The PDK used here is IHP SG13G2 with a modified .lib file: the timing, capacitance and power values were changed, while the .lef, .gds and wire RC files are unchanged. All results below are for the modified .lib, and differ from what the original PDK gives.

[config.mk]
export PLATFORM = ihp-sg13g2
export DESIGN_NAME = mem_access
export DESIGN_NICKNAME = d
export VERILOG_FILES = /design/src/rtl/mem_access.sv
export SDC_FILE = /design/constraint.sdc
export NUM_CORES = 1
export LEC_CHECK = 0
export ABC_AREA = 1
export BUFFER_PORTS_ARGS = -buffer_cell sg13g2_buf_2
export CAP_MARGIN = 25
export CORE_ASPECT_RATIO = 1.25
export CORE_MARGIN = 22
export CORE_UTILIZATION = 52
export DETAILED_ROUTE_END_ITERATION = 10
export LIB_FILES = /design/modified/sg13g2_stdcell_typ_1p20V_25C.lib
export PLACE_DENSITY = 0.93
export SETUP_SLACK_MARGIN = 0.2
export SLEW_MARGIN = 20
export SYNTH_ARGS = -nofsm -noshare
export SYNTH_HDL_FRONTEND = slang
export SYNTH_SLANG_ARGS = --single-unit
export TNS_END_PERCENT = 10
[constraint.sdc]
create_clock -name clk -period 1.3 [get_ports clk]
set_clock_uncertainty 0.15 [all_clocks]
set_input_delay 0.195 -clock clk [delete_from_list [all_inputs] [get_ports clk]]
set_output_delay 0.195 -clock clk [all_outputs]
set_load 0.1 [all_outputs]
[src/rtl/mem_access.sv]
// Memory stage of the RV32I datapath: one load or store per access over a
// request/grant/response port, with store lane steering, load extension and fault reporting.
module mem_access #(
  parameter int MAX_WAIT = 255
) (
  input  logic        clk,
  input  logic        rst_n,
  input  logic        ex_valid,
  input  logic        mem_read,
  input  logic        mem_write,
  input  logic [2:0]  funct3,
  input  logic [31:0] alu_res,
  input  logic [31:0] rs2_data,
  output logic        dmem_req,
  output logic        dmem_we,
  output logic [31:0] dmem_addr,
  output logic [3:0]  dmem_be,
  output logic [31:0] dmem_wdata,
  input  logic        dmem_gnt,
  input  logic        dmem_rvalid,
  input  logic [31:0] dmem_rdata,
  output logic [31:0] load_data,
  output logic        done,
  output logic        stall,
  output logic        fault,
  output logic [1:0]  fault_cause,
  output logic [1:0]  dbg_state
);

  // Handshake: a request is held with all fields stable while dmem_req=1 and
  // retires on the cycle dmem_gnt=1; read data is taken only when dmem_rvalid=1 in WAIT_R.
  typedef enum logic [1:0] {
    S_IDLE   = 2'd0,
    S_REQ    = 2'd1,
    S_WAIT_R = 2'd2
  } state_t;

  localparam int CW = $clog2(MAX_WAIT + 1);
  localparam logic [CW-1:0] CNT_LAST = CW'(MAX_WAIT - 1);

  state_t        state_q, state_d;
  logic          dmem_req_q, dmem_req_d;
  logic          dmem_we_q, dmem_we_d;
  logic [31:0]   dmem_addr_q, dmem_addr_d;
  logic [3:0]    dmem_be_q, dmem_be_d;
  logic [31:0]   dmem_wdata_q, dmem_wdata_d;
  logic [31:0]   load_data_q, load_data_d;
  logic          done_q, done_d;
  logic          fault_q, fault_d;
  logic [1:0]    fault_cause_q, fault_cause_d;
  logic [CW-1:0] wait_cnt_q, wait_cnt_d;
  logic [2:0]    f3_q, f3_d;
  logic [1:0]    off_q, off_d;

  logic          accept, f3_legal, misaligned, go, expired;
  logic [3:0]    st_be;
  logic [31:0]   st_wdata;
  logic [31:0]   rd_shift;
  logic [31:0]   ld_ext;

  always_comb begin
    accept = (state_q == S_IDLE) && ex_valid && (mem_read || mem_write);

    if (mem_write) f3_legal = (funct3 == 3'b000) || (funct3 == 3'b001) || (funct3 == 3'b010);
    else           f3_legal = (funct3 == 3'b000) || (funct3 == 3'b001) || (funct3 == 3'b010) ||
                              (funct3 == 3'b100) || (funct3 == 3'b101);

    misaligned = ((funct3[1:0] == 2'b01) && alu_res[0]) ||
                 ((funct3[1:0] == 2'b10) && (alu_res[1:0] != 2'b00));
    go = accept && f3_legal && !misaligned;

    case (funct3[1:0])
      2'b00: begin
        st_be    = 4'b0001 << alu_res[1:0];
        st_wdata = {4{rs2_data[7:0]}};
      end
      2'b01: begin
        st_be    = alu_res[1] ? 4'b1100 : 4'b0011;
        st_wdata = {2{rs2_data[15:0]}};
      end
      default: begin
        st_be    = 4'b1111;
        st_wdata = rs2_data;
      end
    endcase

    // Bring the addressed lane down to bit 0 before extending.
    rd_shift = dmem_rdata >> {off_q, 3'b000};
    case (f3_q)
      3'b000:  ld_ext = {{24{rd_shift[7]}}, rd_shift[7:0]};
      3'b001:  ld_ext = {{16{rd_shift[15]}}, rd_shift[15:0]};
      3'b100:  ld_ext = {24'd0, rd_shift[7:0]};
      3'b101:  ld_ext = {16'd0, rd_shift[15:0]};
      default: ld_ext = dmem_rdata;
    endcase

    expired = (wait_cnt_q == CNT_LAST);
  end

  always_comb begin
    state_d       = state_q;
    dmem_req_d    = dmem_req_q;
    dmem_we_d     = dmem_we_q;
    dmem_addr_d   = dmem_addr_q;
    dmem_be_d     = dmem_be_q;
    dmem_wdata_d  = dmem_wdata_q;
    load_data_d   = load_data_q;
    done_d        = 1'b0;
    fault_d       = 1'b0;
    fault_cause_d = 2'b00;
    wait_cnt_d    = wait_cnt_q;
    f3_d          = f3_q;
    off_d         = off_q;

    case (state_q)
      S_IDLE: begin
        if (accept) begin
          if (!f3_legal) begin
            done_d        = 1'b1;
            fault_d       = 1'b1;
            fault_cause_d = 2'b10;
          end else if (misaligned) begin
            done_d        = 1'b1;
            fault_d       = 1'b1;
            fault_cause_d = 2'b01;
          end else begin
            dmem_req_d   = 1'b1;
            dmem_we_d    = mem_write;
            dmem_addr_d  = {alu_res[31:2], 2'b00};
            dmem_be_d    = mem_write ? st_be : 4'b1111;
            dmem_wdata_d = mem_write ? st_wdata : 32'd0;
            f3_d         = funct3;
            off_d        = alu_res[1:0];
            wait_cnt_d   = '0;
            state_d      = S_REQ;
          end
        end
      end
      S_REQ: begin
        wait_cnt_d = wait_cnt_q + CW'(1);
        // A grant in the expiry cycle still completes the access.
        if (dmem_gnt) begin
          dmem_req_d = 1'b0;
          if (dmem_we_q) begin
            done_d  = 1'b1;
            state_d = S_IDLE;
          end else begin
            state_d = S_WAIT_R;
          end
        end else if (expired) begin
          dmem_req_d    = 1'b0;
          done_d        = 1'b1;
          fault_d       = 1'b1;
          fault_cause_d = 2'b11;
          load_data_d   = 32'd0;
          state_d       = S_IDLE;
        end
      end
      S_WAIT_R: begin
        wait_cnt_d = wait_cnt_q + CW'(1);
        if (dmem_rvalid) begin
          load_data_d = ld_ext;
          done_d      = 1'b1;
          state_d     = S_IDLE;
        end else if (expired) begin
          done_d        = 1'b1;
          fault_d       = 1'b1;
          fault_cause_d = 2'b11;
          load_data_d   = 32'd0;
          state_d       = S_IDLE;
        end
      end
      default: state_d = S_IDLE;
    endcase
  end

  always_ff @(posedge clk or negedge rst_n) begin
    if (!rst_n) begin
      state_q       <= S_IDLE;
      dmem_req_q    <= 1'b0;
      dmem_we_q     <= 1'b0;
      dmem_addr_q   <= 32'd0;
      dmem_be_q     <= 4'd0;
      dmem_wdata_q  <= 32'd0;
      load_data_q   <= 32'd0;
      done_q        <= 1'b0;
      fault_q       <= 1'b0;
      fault_cause_q <= 2'b00;
      wait_cnt_q    <= '0;
      f3_q          <= 3'd0;
      off_q         <= 2'd0;
    end else begin
      state_q       <= state_d;
      dmem_req_q    <= dmem_req_d;
      dmem_we_q     <= dmem_we_d;
      dmem_addr_q   <= dmem_addr_d;
      dmem_be_q     <= dmem_be_d;
      dmem_wdata_q  <= dmem_wdata_d;
      load_data_q   <= load_data_d;
      done_q        <= done_d;
      fault_q       <= fault_d;
      fault_cause_q <= fault_cause_d;
      wait_cnt_q    <= wait_cnt_d;
      f3_q          <= f3_d;
      off_q         <= off_d;
    end
  end

  assign dmem_req    = dmem_req_q;
  assign dmem_we     = dmem_we_q;
  assign dmem_addr   = dmem_addr_q;
  assign dmem_be     = dmem_be_q;
  assign dmem_wdata  = dmem_wdata_q;
  assign load_data   = load_data_q;
  assign done        = done_q;
  assign fault       = fault_q;
  assign fault_cause = fault_cause_q;
  assign stall       = (state_q != S_IDLE) || go;
  assign dbg_state   = state_q;

endmodule

[ihp-sg13g2_excerpts/config.mk]
# From ihp-sg13g2/config.mk (excerpt)
# A value set with ?= is a default, which the design's own settings replace.
export DONT_USE_CELLS += \
sg13g2_lgcp_1 \
sg13g2_sighold \
sg13g2_slgcp_1 \
sg13g2_dfrbp_2
export CORE_MARGIN ?= 17.5
export PLACE_DENSITY ?= 0.65
export MIN_ROUTING_LAYER    ?= Metal2
export MAX_ROUTING_LAYER    ?= Metal5
[ihp-sg13g2_excerpts/tech.lef]
# From ihp-sg13g2/lef/sg13g2_tech.lef (excerpt)
LAYER Metal1
  TYPE ROUTING ;
  DIRECTION HORIZONTAL ;
  PITCH 0.42 ;
  WIDTH 0.16 ;
END Metal1
LAYER Metal2
  TYPE ROUTING ;
  DIRECTION VERTICAL ;
  PITCH 0.48 ;
  WIDTH 0.20 ;
END Metal2
LAYER Metal3
  TYPE ROUTING ;
  DIRECTION HORIZONTAL ;
  PITCH 0.42 ;
  WIDTH 0.20 ;
END Metal3
LAYER Metal4
  TYPE ROUTING ;
  DIRECTION VERTICAL ;
  PITCH 0.48 ;
  WIDTH 0.20 ;
END Metal4
LAYER Metal5
  TYPE ROUTING ;
  DIRECTION HORIZONTAL ;
  PITCH 0.42 ;
  WIDTH 0.20 ;
END Metal5
# From ihp-sg13g2/lef/sg13g2_stdcell.lef (excerpt)
SITE CoreSite
  CLASS CORE ;
  SIZE 0.48 BY 3.78 ;
END CoreSite
[ihp-sg13g2_excerpts/setRC.tcl]
# From ihp-sg13g2/setRC.tcl (excerpt)
# kohm/um and pF/um, for estimates until the routed wires are extracted.
set_layer_rc -layer Metal2 -resistance 2.53519E-03 -capacitance 1.69121E-04
set_layer_rc -layer Metal3 -resistance 1.54329E-03 -capacitance 1.82832E-04
set_layer_rc -layer Metal4 -resistance 6.31424E-04 -capacitance 1.66454E-04
set_layer_rc -layer Metal5 -resistance 6.84051E-04 -capacitance 8.57431E-05
set_wire_rc -signal -resistance 2.07259E-03 -capacitance 1.73072E-04
set_wire_rc -clock -resistance 2.48603E-03 -capacitance 1.44812E-04
[ihp-sg13g2_excerpts/modified/cells.lib]
/* modified .lib: these are not the original PDK's values */
/* An excerpt, not the whole library; the values are the modified ones that the flow read. Cells:
   for some kinds of gate, the type with the most total area after synthesis of the first run. Some
   cells of the worst setup path after synthesis of the first run are included. Delay tables are
   given for some arcs of that path, cut to the rows and columns near its slews and loads. Further
   tables are examples, with their first few index points only. Other cells, attributes and tables
   are omitted. */
/* /design/modified/sg13g2_stdcell_typ_1p20V_25C.lib (modified) */
library (sg13g2_stdcell_typ_1p20V_25C) {
  delay_model : table_lookup;
  capacitive_load_unit (1,pf);
  leakage_power_unit : "1pW";
  time_unit : "1ns";
  voltage_unit : "1V";
  nom_voltage : 1.2;
  power_lut_template (POWER_7x7ds1) {
    variable_1 : input_transition_time;
    variable_2 : total_output_net_capacitance;
  }
  lu_table_template (TIMING_DELAY_7x7ds1) {
    variable_1 : input_net_transition;
    variable_2 : total_output_net_capacitance;
  }
  power_lut_template (passive_POWER_7x1ds1) {
    variable_1 : input_transition_time;
  }
  cell (sg13g2_a21oi_1) {
    area : 9.072;
    cell_leakage_power : 60.6728;
    pin (Y) {
      direction : "output";
      function : "!((A1*A2)+B1)";
      max_capacitance : 0.3;
      timing () {
        related_pin : "A1";
        timing_sense : negative_unate;
        timing_type : combinational;
        cell_rise (TIMING_DELAY_7x7ds1) {
          index_1 ("0.0186, 0.0966, 0.174");
          index_2 ("0.001, 0.0234");
          values ( \
            "0.0379973, 0.144749", \
            "0.0588447, 0.171041", \
            "0.0702566, 0.193146" \
          );
        }
      }
    }
    pin (A1) {
      direction : "input";
      capacitance : 0.00397837;
    }
    pin (A2) {
      direction : "input";
      capacitance : 0.00402533;
    }
    pin (B1) {
      direction : "input";
      capacitance : 0.00379934;
    }
  }
  cell (sg13g2_buf_8) {
    area : 23.5872;
    cell_leakage_power : 374.053;
    pin (X) {
      direction : "output";
      function : "A";
      max_capacitance : 2.4;
      timing () {
        related_pin : "A";
        timing_sense : positive_unate;
        timing_type : combinational;
        cell_rise (TIMING_DELAY_7x7ds1) {
          index_1 ("0.0186, 0.0966, 0.174");
          index_2 ("0.001, 0.1872");
          values ( \
            "0.0463724, 0.10683", \
            "0.0777532, 0.139187", \
            "0.0981691, 0.161232" \
          );
        }
      }
    }
    pin (A) {
      direction : "input";
      capacitance : 0.0101076;
    }
  }
  cell (sg13g2_dfrbpq_1) {
    area : 48.9888;
    cell_leakage_power : 474.78;
    pin (Q) {
      direction : "output";
      function : "IQ";
      max_capacitance : 0.3;
      timing () {
        related_pin : "CLK";
        timing_sense : non_unate;
        timing_type : rising_edge;
        cell_fall (TIMING_DELAY_7x7ds1) {
          index_1 ("0.0186, 0.0966");
          index_2 ("0.0648, 0.108, 0.18");
          values ( \
            "0.243696, 0.321127, 0.449917", \
            "0.274348, 0.351657, 0.48082" \
          );
        }
      }
    }
    pin (CLK) {
      direction : "input";
      capacitance : 0.00310204;
      internal_power () {
        rise_power (passive_POWER_7x1ds1) {
          index_1 ("0.0186, 0.0966");
          values ( \
            "0.00740136, 0.00714254" \
          );
        }
      }
    }
    pin (D) {
      direction : "input";
      capacitance : 0.00158997;
    }
    pin (RESET_B) {
      direction : "input";
      capacitance : 0.00569706;
    }
    ff (IQ,IQN) {
      clear : "RESET_B'";
      clocked_on : "CLK";
      next_state : "D";
    }
  }
  cell (sg13g2_inv_1) {
    area : 5.4432;
    cell_leakage_power : 33.3917;
    pin (Y) {
      direction : "output";
      function : "!(A)";
      max_capacitance : 0.3;
    }
    pin (A) {
      direction : "input";
      capacitance : 0.00352696;
    }
  }
  cell (sg13g2_inv_4) {
    area : 10.8864;
    pin (Y) {
      direction : "output";
      function : "!(A)";
      max_capacitance : 1.2;
      timing () {
        related_pin : "A";
        timing_sense : negative_unate;
        timing_type : combinational;
        cell_rise (TIMING_DELAY_7x7ds1) {
          index_1 ("0.0966, 0.174, 0.3294");
          index_2 ("0.001, 0.0936");
          values ( \
            "0.029202, 0.119215", \
            "0.0356926, 0.15072", \
            "0.0431972, 0.199461" \
          );
        }
      }
    }
    pin (A) {
      direction : "input";
      capacitance : 0.013802;
    }
  }
  cell (sg13g2_mux2_1) {
    area : 18.144;
    cell_leakage_power : 187.218;
    pin (X) {
      direction : "output";
      function : "(!S*A0)+(S*A1)";
      max_capacitance : 0.3;
      timing () {
        related_pin : "A0";
        timing_sense : positive_unate;
        timing_type : combinational;
        cell_rise (TIMING_DELAY_7x7ds1) {
          index_1 ("0.0186, 0.0966");
          index_2 ("0.001, 0.0234");
          values ( \
            "0.0645429, 0.122237", \
            "0.0935559, 0.151521" \
          );
        }
      }
      internal_power () {
        related_pin : "S";
        rise_power (POWER_7x7ds1) {
          index_1 ("0.0186, 0.0966, 0.174");
          index_2 ("0.001, 0.0234");
          values ( \
            "0.00517376, 0.0053907", \
            "0.0051217, 0.00532764", \
            "0.00510391, 0.0052695" \
          );
        }
      }
    }
    pin (A0) {
      direction : "input";
      capacitance : 0.00283616;
    }
    pin (A1) {
      direction : "input";
      capacitance : 0.0029423;
    }
    pin (S) {
      direction : "input";
      capacitance : 0.00515132;
    }
  }
  cell (sg13g2_nand2_1) {
    area : 7.2576;
    cell_leakage_power : 87.7452;
    pin (Y) {
      direction : "output";
      function : "!(A*B)";
      max_capacitance : 0.3;
      internal_power () {
        related_pin : "B";
        rise_power (POWER_7x7ds1) {
          index_1 ("0.0186, 0.0966, 0.174");
          index_2 ("0.001, 0.0234");
          values ( \
            "0.00182224, 0.00196007", \
            "0.00167973, 0.0018329", \
            "0.00178841, 0.00177529" \
          );
        }
      }
    }
    pin (A) {
      direction : "input";
      capacitance : 0.00320338;
    }
    pin (B) {
      direction : "input";
      capacitance : 0.00330571;
    }
  }
  cell (sg13g2_nand2_2) {
    area : 10.8864;
    pin (Y) {
      direction : "output";
      function : "!(A*B)";
      max_capacitance : 0.6;
      timing () {
        related_pin : "A";
        timing_sense : negative_unate;
        timing_type : combinational;
        cell_fall (TIMING_DELAY_7x7ds1) {
          index_1 ("0.174, 0.3294");
          index_2 ("0.001, 0.0468");
          values ( \
            "0.0489721, 0.166733", \
            "0.0618318, 0.212558" \
          );
        }
      }
    }
    pin (A) {
      direction : "input";
      capacitance : 0.0062067;
    }
    pin (B) {
      direction : "input";
      capacitance : 0.00634157;
    }
  }
  cell (sg13g2_nor2_1) {
    area : 7.2576;
    cell_leakage_power : 69.6557;
    pin (Y) {
      direction : "output";
      function : "!(A+B)";
      max_capacitance : 0.3;
    }
    pin (A) {
      direction : "input";
      capacitance : 0.00304068;
    }
    pin (B) {
      direction : "input";
      capacitance : 0.00291906;
    }
  }
  cell (sg13g2_nor2_2) {
    area : 10.8864;
    pin (Y) {
      direction : "output";
      function : "!(A+B)";
      max_capacitance : 0.3;
      timing () {
        related_pin : "B";
        timing_sense : negative_unate;
        timing_type : combinational;
        cell_rise (TIMING_DELAY_7x7ds1) {
          index_1 ("0.0186, 0.0966");
          index_2 ("0.0234, 0.039");
          values ( \
            "0.0794538, 0.11598", \
            "0.106594, 0.14394" \
          );
        }
      }
    }
    pin (A) {
      direction : "input";
      capacitance : 0.00580332;
    }
    pin (B) {
      direction : "input";
      capacitance : 0.00560432;
    }
  }
  cell (sg13g2_o21ai_1) {
    area : 9.072;
    cell_leakage_power : 124.107;
    pin (Y) {
      direction : "output";
      function : "!((A1+A2)*B1)";
      max_capacitance : 0.3;
      timing () {
        related_pin : "A1";
        timing_sense : negative_unate;
        timing_type : combinational;
        cell_rise (TIMING_DELAY_7x7ds1) {
          index_1 ("0.0186, 0.0966, 0.174");
          index_2 ("0.001, 0.0234");
          values ( \
            "0.0588205, 0.196792", \
            "0.0839065, 0.225308", \
            "0.100218, 0.249713" \
          );
        }
      }
    }
    pin (A1) {
      direction : "input";
      capacitance : 0.00431558;
    }
    pin (A2) {
      direction : "input";
      capacitance : 0.00427597;
    }
    pin (B1) {
      direction : "input";
      capacitance : 0.00410833;
    }
  }
  cell (sg13g2_or2_1) {
    area : 9.072;
    cell_leakage_power : 128.682;
    pin (X) {
      direction : "output";
      function : "(A+B)";
      max_capacitance : 0.3;
      timing () {
        related_pin : "A";
        timing_sense : positive_unate;
        timing_type : combinational;
        cell_rise (TIMING_DELAY_7x7ds1) {
          index_1 ("0.0186, 0.0966, 0.174");
          index_2 ("0.001, 0.0234, 0.039");
          values ( \
            "0.0377657, 0.0819685, 0.111069", \
            "0.0626654, 0.107219, 0.136354", \
            "0.078723, 0.123859, 0.152967" \
          );
        }
      }
    }
    pin (A) {
      direction : "input";
      capacitance : 0.00286375;
    }
    pin (B) {
      direction : "input";
      capacitance : 0.00266466;
    }
  }
  cell (sg13g2_tielo) {
    area : 7.2576;
    cell_leakage_power : 35.8658;
    pin (L_LO) {
      direction : "output";
      function : "0";
    }
  }
}
(results with the modified .lib)
; ---- Word-level counts from Yosys, hierarchy flattened
; Index checks and enable logic that the tools add are counted.
[classes]
eq_ne = 17
n_bitwise = 1
n_shift = 2
n_addsub = 1
reduce_logical = 29
muxes = 47
[ops]
columns = op, count
row1 = 32-bit 2-to-1 mux, 4
row2 = 32-bit case mux with 2 select lines, 2
row3 = 32-bit case mux with 4 select lines, 1
row4 = 32-bit by 5-bit >> shifter with 16-bit output, 1
row5 = 2-bit 2-to-1 mux, 12
row6 = 8-bit 2-to-1 mux, 3
row7 = 1-bit 2-to-1 mux, 16
row8 = 8-bit case mux with 2 select lines, 1
row9 = "3-bit == test, second input constant", 4
row10 = 2-bit case mux with 3 select lines, 2
row11 = 2-bit nonzero test, 5
row12 = "8-bit by 1-bit adder with 8-bit output, second input constant", 1
row13 = "8-bit == test, second input constant", 1
row14 = 4-bit 2-to-1 mux, 2
row15 = "2-bit != test, second input constant", 4
row16 = 4-bit case mux with 2 select lines, 1
row17 = 4-bit AND reduction, 2
row18 = 1-bit logical OR, 7
row19 = "3-bit by 1-bit == test with 1-bit output, second input constant", 2
row20 = 1-bit logical AND, 6
row21 = 3-bit zero test, 2
row22 = 1-bit case mux with 3 select lines, 2
row23 = 5-bit AND reduction, 1
row24 = "2-bit by 1-bit == test with 1-bit output, second input constant", 2
row25 = other kinds (11), 13
[word_totals]
wordCells = 110
output_inout_bits = 109
reg_bits = 119

; ---- Logic depth before layout (Yosys ltp)
; Gate-level depths: netlist of the first run.
[logic_depth]
ltp_word = 9
ltp_mapped = 12
depth_no_buf = 10

; ---- Worst setup path before layout of the first run
; OpenSTA, ideal clock, no wires.
[synth_timing]
path_type = flip-flop to flip-flop
startpoint = register state_q[0], in the netlist dbg_state[0]
endpoint = register wait_cnt_q[7]
slack_ns = -0.037
arrival_time_ns = 1.092
path_stages_with_launch = 11
n_path_buf = 0
required_time_ns = 1.055
path_cell_list = dfrbpq_1 inv_4 nand2_2 nor3_2 nand2_1 nor2_2 inv_2 nand2_2 nand2_2 nand2_1 nand2_1
[synth_between]
elab_chain_len = 5
word_cells_on_any_way = 12
classes_between = 5 x eq/ne / 1 x mux / 6 x reduce/logical
[synth_lines]
columns = element, line
row1 = "start, declared", 41  ; state_t state_q, state_d;
row2 = "start signal, assigned", 193  ; state_q <= state_d;
row3 = 2-bit zero test, "62, 115"
row4 = 1-bit logical AND (2 in a row), 62  ; accept = (state_q == S_IDLE) && ex_valid && (mem_read || mem_write);
row5 = 2-bit != test (no source line), -
row6 = 4-bit AND reduction (no source line), -
row7 = "end signal, assigned", 203  ; wait_cnt_q <= wait_cnt_d;
row8 = "end, declared", 51  ; logic [CW-1:0] wait_cnt_q, wait_cnt_d;
; Several ways; a longest one is shown, not always the timed one.
; A chain may end at the register's enable or synchronous reset.

; ---- Worst setup path in the final report of the first run
[layout_timing]
startpoint = register state_q[0], in the netlist dbg_state[0]
endpoint = output port stall
[layout_between]
elab_chain_len = 6
word_cells_on_any_way = 7
classes_between = 7 x reduce/logical
[layout_lines]
columns = element, line
row1 = 2-bit zero test, 62
row2 = 1-bit logical AND (2 in a row), 62
row3 = 1-bit logical AND (2 in a row), 70  ; go = accept && f3_legal && !misaligned;
row4 = 1-bit logical OR (*), 218  ; assign stall = (state_q != S_IDLE) || go;
row5 = "end, declared", 24  ; output logic stall,
; Mark *: on every way between the ends. The rest lies on a longest branch, timed or not.

; ---- Use of the excerpt's cells after synthesis of the first run
[synth_cell_usage]
columns = cell, count, total_area_um2
row1 = dfrbpq_1, 119, 5829.7
row2 = nand2_1, 241, 1749.1
row3 = mux2_1, 31, 562.5
row4 = o21ai_1, 43, 390.1
row5 = nor2_1, 50, 362.9
row6 = buf_8, 14, 330.2
row7 = a21oi_1, 33, 299.4
row8 = inv_1, 30, 163.3
row9 = nand2_2, 4, 43.5
row10 = nor2_2, 3, 32.7
row11 = inv_4, 2, 21.8
row12 = or2_1, 1, 9.1
row13 = tielo, 1, 7.3
row14 = types not in the excerpt (15), 129, 1264.6
row15 = all cells, 701, 11066.0

; ---- Slew, load and delay along the worst setup path after synthesis of the first run
; OpenSTA, ideal clock, no wires.
[synth_launch]
path_type = flip-flop to flip-flop
launch_clock_arrival_ns = 0.0000
[synth_arcs]
columns = cell, pins, edges, in_slew_ns, output_load_pF, cell_delay_ns
row1 = dfrbpq_1, CLK to Q, rise to fall, 0.0000, 0.1230, 0.3407
row2 = inv_4, A to Y, fall to rise, 0.3048, 0.0126, 0.0608
row3 = nand2_2, B to Y, rise to fall, 0.0567, 0.0191, 0.0706
row4 = nor3_2, C to Y, fall to rise, 0.0596, 0.0102, 0.0806
row5 = nand2_1, A to Y, rise to fall, 0.0838, 0.0055, 0.0575
row6 = nor2_2, B to Y, fall to rise, 0.0441, 0.0267, 0.0961
row7 = inv_2, A to Y, rise to fall, 0.1026, 0.0160, 0.0590
row8 = nand2_2, A to Y, fall to rise, 0.0418, 0.1063, 0.1479
row9 = nand2_2, A to Y, rise to fall, 0.1856, 0.0221, 0.1053
row10 = nand2_1, A to Y, fall to rise, 0.0828, 0.0034, 0.0396
row11 = nand2_1, B to Y, rise to fall, 0.0304, 0.0016, 0.0335
[synth_capture]
arrival_time_ns = 1.0916
required_time_ns = 1.0550
slack_ns = -0.0366

(results with the modified .lib)
==> flow_summary.yaml, run 1 <==
pwr:
  p_per_area_mw_per_mm2: 1000
  irDropWorstVdd_mv: 15.5
  leakage_nw: 294
place:
  finalWeightedCongestion: 0.599
  placed_cell_area_sq_mm: 0.0131
  portBuffers: 212
  dp.cells: 952
  hpwl_um: 22400
  place_ws_ns: -0.00655
cts:
  numCtsBuffers: 49
  cts_sinks: 119
  clockRootBuffer: "buf_8"
  path_clk_slew_ns: 0.02
  cts_tree: "done"
  clockBufferDepth: 3
  insertion_delay_ns: 0.31
  htreeDepth: 5
job:
  cap_violations: 0
sta:
  slew-limit-headroom_pct: 90.3
  finalCritPeriodShare_pct: 105
  maxSlewViolCount: 0
  finalWorstSetupSlack_ns: -0.0626
  fin_crit_ns: 1.36
  setup_viol: 1
  tightest_slew_ns: 0.243
  max_freq_mhz: 734
  fin_setup_tns_ns: -0.0626
  hold_viol: 0
  rsz0062_at_grt: "true"
  timing.hold.ws_ns: 0.00364
  drv_fanout: 1
die:
  io_pins: 215
  core-area_sq_mm: 0.0207
  die_x_um: 174
  rows: 42
  die_height_um: 207
  num_tap_cells: 0
  start_util_pct: 53.6
  dieArea_sq_mm: 0.0361
layout:
  antenna_cells: 0
  nets: 1218
  final_common_cell: "nand2_1"
  stdcell_count: 1120
  drive_gt1_share_pct: 30.5
  area_growth_pct: 50.9
  layout_common_cells: "nand2_1 (236), buf_2 (231), dfrbpq_1 (116)"
  design_area_sq_mm: 0.0167
global_route:
  grt_max_degree: 17
  grt_overflow: 0
  grt_usage_pct: 13.4
  grt_pass1_wl_um: 53000
  antenna_found_initial: 0
  first_global_vias: 6759
critical_path:
  critPathLaunchType: "register"
  crit_required_ns: 0.95
  critPathMaxFanout: 2
  reg2reg_to: "dmem_wdata[4]"
  criticalPathCategory: "register to output pin"
  worstSetupEndpointType: "output pin"
  r2r_start: "dbg_state[0]"
  r2r_slack_ns: 0.02
  worst-r2r-cell-count: 13
  cp.arrival_ns: 1.02
min_path:
  hold_path_end: "load_data[17]"
  hold_path.class: "input pin to register"
  hold_depth: 5
  hp-start: "dmem_rdata[17]"
detailed_routing:
  routed_wl_um: 36800
  drc: 0
  avgViaCountPerCell: 6.25
  drt-initial-drc-count: 588
  dr.pass1.iters: 4
  wire_per_inst_um: 32.8
  drtAntennaViolNets: 0
  num_vias: 6998
logic_synthesis:
  yosysSeqAreaShare_pct: 52.7
  synth_area_per_cell_sq_um: 15.8
  syn_inst: 701
  ys_seq_elements: 119
  synth_warnings: 1
  syn_area_sq_mm: 0.0111
  synth_cell_types: 28
status:
  violations: "fanout limit, setup timing"
  status: "finished with violations"
registers in the layout, indices dropped and copies added, names as in the netlist:
| register | flops |
|---|---|
| f3_q | 3 |
| dbg_state | 2 |
| done | 1 |
| load_data | 32 |
| fault | 1 |
| dmem_we | 1 |
| dmem_be | 4 |
| dmem_wdata | 32 |
| dmem_req | 1 |
| dmem_addr | 30 |
| off_q | 2 |
| wait_cnt_q | 8 |
| fault_cause | 2 |
report_power, final:
part | internal (W) | total [W] | switching [W]
clock network | 0.00303 | 0.00471 | 0.00169
logic | 0.00138 | 0.00701 | 0.00563
registers | 0.00443 | 0.00499 | 0.000557
synth_stat cells:
master | n | area [sq um]
tielo | 1 | 7.26
nand3b_1 | 1 | 12.7
nand2b_1 | 17 | 154
a221oi_1 | 8 | 116
nand3_1 | 50 | 454
nor2b_1 | 3 | 27.2
buf_4 | 8 | 116
inv_2 | 6 | 43.5
or2_1 | 1 | 9.07
buf_1 | 10 | 72.6
mux2_1 | 31 | 562
o21ai_1 | 43 | 390
inv_4 | 2 | 21.8
dfrbpq_1 | 119 | 5830
inv_1 | 30 | 163
nand2_2 | 4 | 43.5
nor3_1 | 7 | 63.5
nor3_2 | 2 | 32.7
nor2_1 | 50 | 363
nand4_1 | 3 | 32.7
nand2b_2 | 1 | 14.5
buf_2 | 10 | 90.7
nor2b_2 | 1 | 12.7
nand2_1 | 241 | 1750
a22oi_1 | 2 | 21.7
a21oi_1 | 33 | 299
buf_8 | 14 | 330
nor2_2 | 3 | 32.7
area by class of cell:
class                   instances  area [sq um]
clock buffers                  59          1590
fillers                       714          3950
inverters                      38           232
multi-input cells             501          4420
flip-flops and latches        119          5840
tie cells                       2          14.5
repair buffers                401          4600
worst max-delay path, stage by stage, from the launching register on:
cell	delay, ns
dfrbpq_2	0.16
inv_4	0.03
nand2_2	0.06
nor3_2	0.10
nand2_2	0.07
nor2_2	0.08
inv_2	0.05
nand2_2	0.05
buf_16	0.08
worst max-delay path by stage:
stage                       startpoint             end  slack [ns]  cells past startpoint
after floorplan           dbg_state[0]   wait_cnt_q[7]        0.07                     10
after global placement       funct3[0]   dmem_addr[22]        0.08                      8
after detailed placement     funct3[0]  dmem_wdata[28]      -0.007                     12
after CTS                 dbg_state[0]           stall       -0.03                      8
after global routing      dbg_state[0]           stall       -0.14                      8
final                     dbg_state[0]           stall       -0.06                      8
cell families after synthesis:
group | count (synthesis) | share of synthesized area (%)
multiplexers | 31 | 5.08
buffers and inverters | 80 | 7.58
flip-flops | 119 | 52.7
AND/OR/NAND/NOR | 384 | 27.1
other | 1 | 0.0656
AO/OA/AOI/OAI | 86 | 7.48
through the flow:
stage	power, W	util, %
after floorplan	0.0100	-
after global placement	0.0114	63.5
after detailed placement	0.0115	63.5
after CTS	0.0164	80.2
after global routing	0.0173	80.9
final	0.0167	80.9
routing by layer:
| layer | vias up | GRT usage (%) | routed length (um) |
|---|---|---|---|
| Metal1 | 3196 | - | - |
| Metal2 | 3313 | 36.5 | 19000 |
| Metal3 | 481 | 17.8 | 14000 |
| Metal4 | 8 | 1.86 | 3740 |
| Metal5 | - | 0 | 58 |
timing repair:
action	CTS	global route
hold buffers	95	0
pin swaps	11	6
resized for setup	43	16
endpoints found under the hold margin	99	0
setup buffers	10	4
setup endpoints to repair	97	117
Note: power is estimated with default switching activity, not from simulation.
==> run 2: changes to the inputs <==
--- a/config.mk
+++ b/config.mk
@@ -6,7 +6,7 @@
 export NUM_CORES = 1
 export LEC_CHECK = 0
 export ABC_AREA = 1
-export BUFFER_PORTS_ARGS = -buffer_cell sg13g2_buf_2
+export BUFFER_PORTS_ARGS = -buffer_cell sg13g2_buf_1
 export CAP_MARGIN = 25
 export CORE_ASPECT_RATIO = 1.25
 export CORE_MARGIN = 22
(results with the modified .lib)
==> flow_summary.yaml, run 2 (synthesis gave the netlist of run 1 again) <==
min_path:
  hold_path_end: "load_data[15]"
  hold_depth: 5
  hold_path.class: "input pin to register"
  hp-start: "dmem_rdata[15]"
sta:
  finalWorstSetupSlack_ns: -0.0439
  timing.hold.ws_ns: -0.000414
  drv_fanout: 1
  finalCritPeriodShare_pct: 103
  max_freq_mhz: 744
  slew-limit-headroom_pct: 89.8
  hold_viol: 1
  maxSlewViolCount: 0
  rsz0062_at_grt: "true"
  setup_viol: 1
  fin_crit_ns: 1.34
  tightest_slew_ns: 0.255
critical_path:
  r2r_start: "dbg_state[0]"
  critPathMaxFanout: 7
  cp.arrival_ns: 1.00
  r2r_slack_ns: 0
  worstSetupEndpointType: "output pin"
  reg2reg_to: "dmem_wdata[10]"
  cp_cell_sequence: "inv_4, nand2_2, buf_1, inv_2, nand2_2, buf_8"
  crit_top_cell: "nand2_2"
  max_stage_delay_ns: 0.16
  cpMaxStageDelayCell: "dfrbpq_2"
  criticalPathCategory: "register to output pin"
  critPathLaunchType: "register"
  crit_required_ns: 0.95
  worst-r2r-cell-count: 12
die:
  rows: 42
  die_height_um: 207
  io_pins: 215
  num_tap_cells: 0
  die_x_um: 174
  core-area_sq_mm: 0.0207
  start_util_pct: 53.6
  dieArea_sq_mm: 0.0361
cts:
  cts_sinks: 119
  insertion_delay_ns: 0.32
  numCtsBuffers: 49
  clockRootBuffer: "buf_8"
  htreeDepth: 5
  path_clk_slew_ns: 0.02
  clockBufferDepth: 3
  cts_tree: "done"
status:
  violations: "hold timing, fanout limit, setup timing"
  status: "finished with violations"
detailed_routing:
  dr.pass1.iters: 5
  drt-initial-drc-count: 769
  routed_wl_um: 38300
  avgViaCountPerCell: 6.31
  wire_per_inst_um: 33.8
  route.layer.metal2.wl_um: 19700
  metal3_length_um: 14600
  num_vias: 7154
  drtAntennaViolNets: 0
  dr_wl_metal4_um: 3940
  drc: 0
global_route:
  grt_max_degree: 17
  antenna_found_initial: 0
  first_global_vias: 6699
  grt_pass1_wl_um: 52900
  grt_usage_pct: 13.3
  grt_overflow: 0
layout:
  drive_gt1_share_pct: 24.4
  layout_common_cells: "nand2_1 (229), buf_1 (160), buf_2 (133)"
  final_common_cell: "nand2_1"
  antenna_cells: 0
  area_growth_pct: 54.2
  nets: 1232
place:
  place_ws_ns: -0.0179
  hpwl_um: 21600
  finalWeightedCongestion: 0.600
  portBuffers: 212
pwr:
  p_per_area_mw_per_mm2: 987
  leakage_nw: 288
  irDropWorstVdd_mv: 13.2
  total_power_w: 0.0168
job:
  cap_violations: 0
run 2: how the worst max path moves through the flow:
stage | from | endpoint | slack [ns] | depth (start not counted)
finish | dbg_state[0] | stall | -0.04 | 6
global route | dbg_state[1] | stall | -0.11 | 6
CTS | dbg_state[1] | stall | -0.04 | 8
detailed placement | funct3[0] | dmem_addr[28] | -0.02 | 8
global placement | funct3[0] | dmem_addr[31] | 0.01 | 8
floorplan | dbg_state[0] | wait_cnt_q[7] | 0.07 | 10
run 2: critical path: cells and delay by family (launching register included):
| kind | cells | cell delay (ns) |
|---|---|---|
| DFF | 1 | 0.16 |
| buffers and inverters | 4 | 0.36 |
| and+or+nand+nor | 2 | 0.16 |
run 2: power by group:
group	total (W)	switching, W	internal, W
combinational	0.00713	0.00571	0.00141
clock	0.00471	0.00169	0.00302
sequential	0.00502	0.000585	0.00443
total	0.0168	0.00798	0.00887
run 2: layout make-up:
class | count | area (sq um)
fill | 659 | 3580
inverter | 38 | 238
tie | 2 | 14.5
clock buffer | 58 | 1590
timing repair buffer | 415 | 4900
sequential | 119 | 5840
multi-input combinational | 501 | 4500
run 2: timing repair:
item / CTS / global route
resized for setup: 168 / 38
setup buffers: 19 / 6
endpoints found under the setup margin: 200 / 118
pin swaps: 35 / 28
hold buffers: 88 / 0
endpoints found under the hold margin: 91 / 0
run 2: per-layer routing:
layer   track usage [%]  vias to the layer above  part of all wire, %
Metal5                0                        -                0.081
Metal4             1.43                       10                   10
Metal3             17.8                      539                   38
Metal2             36.7                     3384                   51
Metal1                -                     3221                    -
run 2: per-stage QoR:
step	area [sq um]	TNS (ns)	hold WS, ns	utilization [%]	instances
finish	17100	-0.0439	-0.000414	82.6	1133
global route	17100	-0.985	0.00196	82.6	1133
CTS	16800	-0.0446	0.000669	81.4	1127
detailed placement	12900	-0.138	0.0771	62.3	962
global placement	12900	0	0.0760	62.3	962
floorplan	11100	0	0.0816	-	702
==> run 3: changes to the inputs <==
--- a/config.mk
+++ b/config.mk
@@ -14,6 +14,7 @@
 export DETAILED_ROUTE_END_ITERATION = 10
 export LIB_FILES = /design/modified/sg13g2_stdcell_typ_1p20V_25C.lib
 export PLACE_DENSITY = 0.93
+export REMOVE_ABC_BUFFERS = 1
 export SETUP_SLACK_MARGIN = 0.2
 export SLEW_MARGIN = 20
 export SYNTH_ARGS = -nofsm -noshare
(results with the modified .lib)
==> flow_summary.yaml, run 3 (synthesis gave the netlist of run 1 again) <==
critical_path:
  max_stage_delay_ns: 0.16
  criticalPathCategory: "register to register"
  critPathLaunchType: "register"
  critPathMaxFanout: 3
  crit_top_cell: "buf_2"
  crit_cells: 16
  cp.arrival_ns: 1.48
  cpMaxStageDelayCell: "dfrbpq_2"
  path_buf_inv: 12
  crit_family: "buffers and inverters"
  cp_cell_sequence: "inv_4, nand2_2, nor3_2, buf_1, buf_1, buf_2, buf_2, buf_2, buf_2, buf_2, buf_2, buf_8, buf_8, nand3b_1, buf_4, nand4_1"
  crit_required_ns: 1.37
  worstSetupEndpointType: "register"
  worst-r2r-cell-count: 16
status:
  status: "finished with violations"
  violations: "fanout limit, setup timing"
die:
  dieArea_sq_mm: 0.0361
  num_tap_cells: 0
  die_height_um: 207
  rows: 42
  die_x_um: 174
  start_util_pct: 53.6
  io_pins: 215
  core-area_sq_mm: 0.0207
pwr:
  leakage_nw: 290
  p_per_area_mw_per_mm2: 998
  total_power_w: 0.0171
  irDropWorstVdd_mv: 10.2
sta:
  max_freq_mhz: 707
  fin_crit_ns: 1.41
  fin_setup_tns_ns: -1.80
  finalWorstSetupSlack_ns: -0.114
  drv_fanout: 1
  rsz0062_at_grt: "true"
  hold_viol: 0
  slew-limit-headroom_pct: 89.9
  tightest_slew_ns: 0.253
  maxSlewViolCount: 0
  setup_viol: 34
  finalCritPeriodShare_pct: 109
min_path:
  hold_path.class: "input pin to register"
  hold_depth: 5
cts:
  htreeDepth: 5
  path_clk_slew_ns: 0.02
  clockBufferDepth: 3
  numCtsBuffers: 49
  cts_sinks: 119
  cts_tree: "done"
  insertion_delay_ns: 0.32
  clockRootBuffer: "buf_8"
layout:
  area_growth_pct: 55.0
  nets: 1250
  drive_gt1_share_pct: 24.1
  layout_common_cells: "nand2_1 (223), buf_1 (178), buf_2 (132)"
  final_common_cell: "nand2_1"
  antenna_cells: 0
detailed_routing:
  route.layer.metal2.wl_um: 19600
  dr.pass1.iters: 5
  drt-initial-drc-count: 922
  avgViaCountPerCell: 6.59
  num_vias: 7581
  drc: 0
  wire_per_inst_um: 35.7
  routed_wl_um: 41100
  metal3_length_um: 15700
  dr_wl_metal4_um: 5690
  drtAntennaViolNets: 0
global_route:
  grt_usage_pct: 13.8
  metal2_usage_pct: 37.6
  grt-busiest-layer: "Metal2"
  grt_use_metal3_pct: 18.3
  antenna_found_initial: 0
  grt_pass1_wl_um: 54600
  grt_overflow: 0
  grt_max_degree: 17
  grt_util_metal4_pct: 1.91
  first_global_vias: 6905
place:
  hpwl_um: 21700
  finalWeightedCongestion: 0.604
  portBuffers: 212
job:
  cap_violations: 0
==> run 3: through the flow <==
| stage | area [sq um] | util (%) | hold WS (ns) | setup slack [ns] | instances |
|---|---|---|---|---|---|
| finish | 17200 | 83.1 | 0.0273 | -0.114 | 1151 |
| global route | 17200 | 83.1 | 0.0395 | -0.155 | 1151 |
| CTS | 16700 | 81.0 | 0.00155 | -0.0186 | 1141 |
| detailed placement | 12800 | 62.0 | 0.0791 | 0.0191 | 958 |
| global placement | 12800 | 62.0 | 0.0751 | 0.0570 | 958 |
| floorplan | 10500 | - | 0.0816 | -1.02 | 660 |
==> run 3: timing repair <==
item,in CTS,in global routing
resized for setup,157,58
endpoints found under the hold margin,92,0
hold buffers,92,0
setup endpoints to repair,215,125
setup buffers,33,10
gates cloned,0,0
pin swaps,39,26
==> run 3: worst paths after layout <==
path / endpoint / slack (ns) / start
worst max-delay path: done / -0.11 / dbg_state[0]
worst min-delay path: load_data[20] / 0.03 / dmem_rdata[20]
worst max register to register: done / -0.11 / dbg_state[0]
worst min register to register: load_data[30] / 0.08 / load_data[30]
max in group asynchronous: dmem_wdata[11] / 0.57 / rst_n
min in group asynchronous: wait_cnt_q[4] / 0.10 / rst_n
==> run 3: tightest hold or removal path: cells and delay by family <==
kind	cells	cell delay, ns
AND/OR/NAND/NOR	4	0.18
buffers and inverters	1	0.08
==> run 3: metal layers <==
layer / vias up / share of wire, %
Metal5: - / 0.20
Metal2: 3581 / 48
Metal4: 18 / 14
Metal3: 706 / 38
Metal1: 3276 / -
==> run 3: report_power, final <==
group / switching [W] / internal (W)
combinational: 0.00578 / 0.00148
sequential: 0.000607 / 0.00443
clock: 0.00179 / 0.00302
==> run 3: cell type report <==
type / count / area [sq um]
Tie cell: 2 / 14.5
Multi-Input combinational cell: 501 / 4510
Sequential cell: 119 / 5840
Timing Repair Buffer: 433 / 4960
Inverter: 38 / 240
Fill cell: 627 / 3500
Clock buffer: 58 / 1590
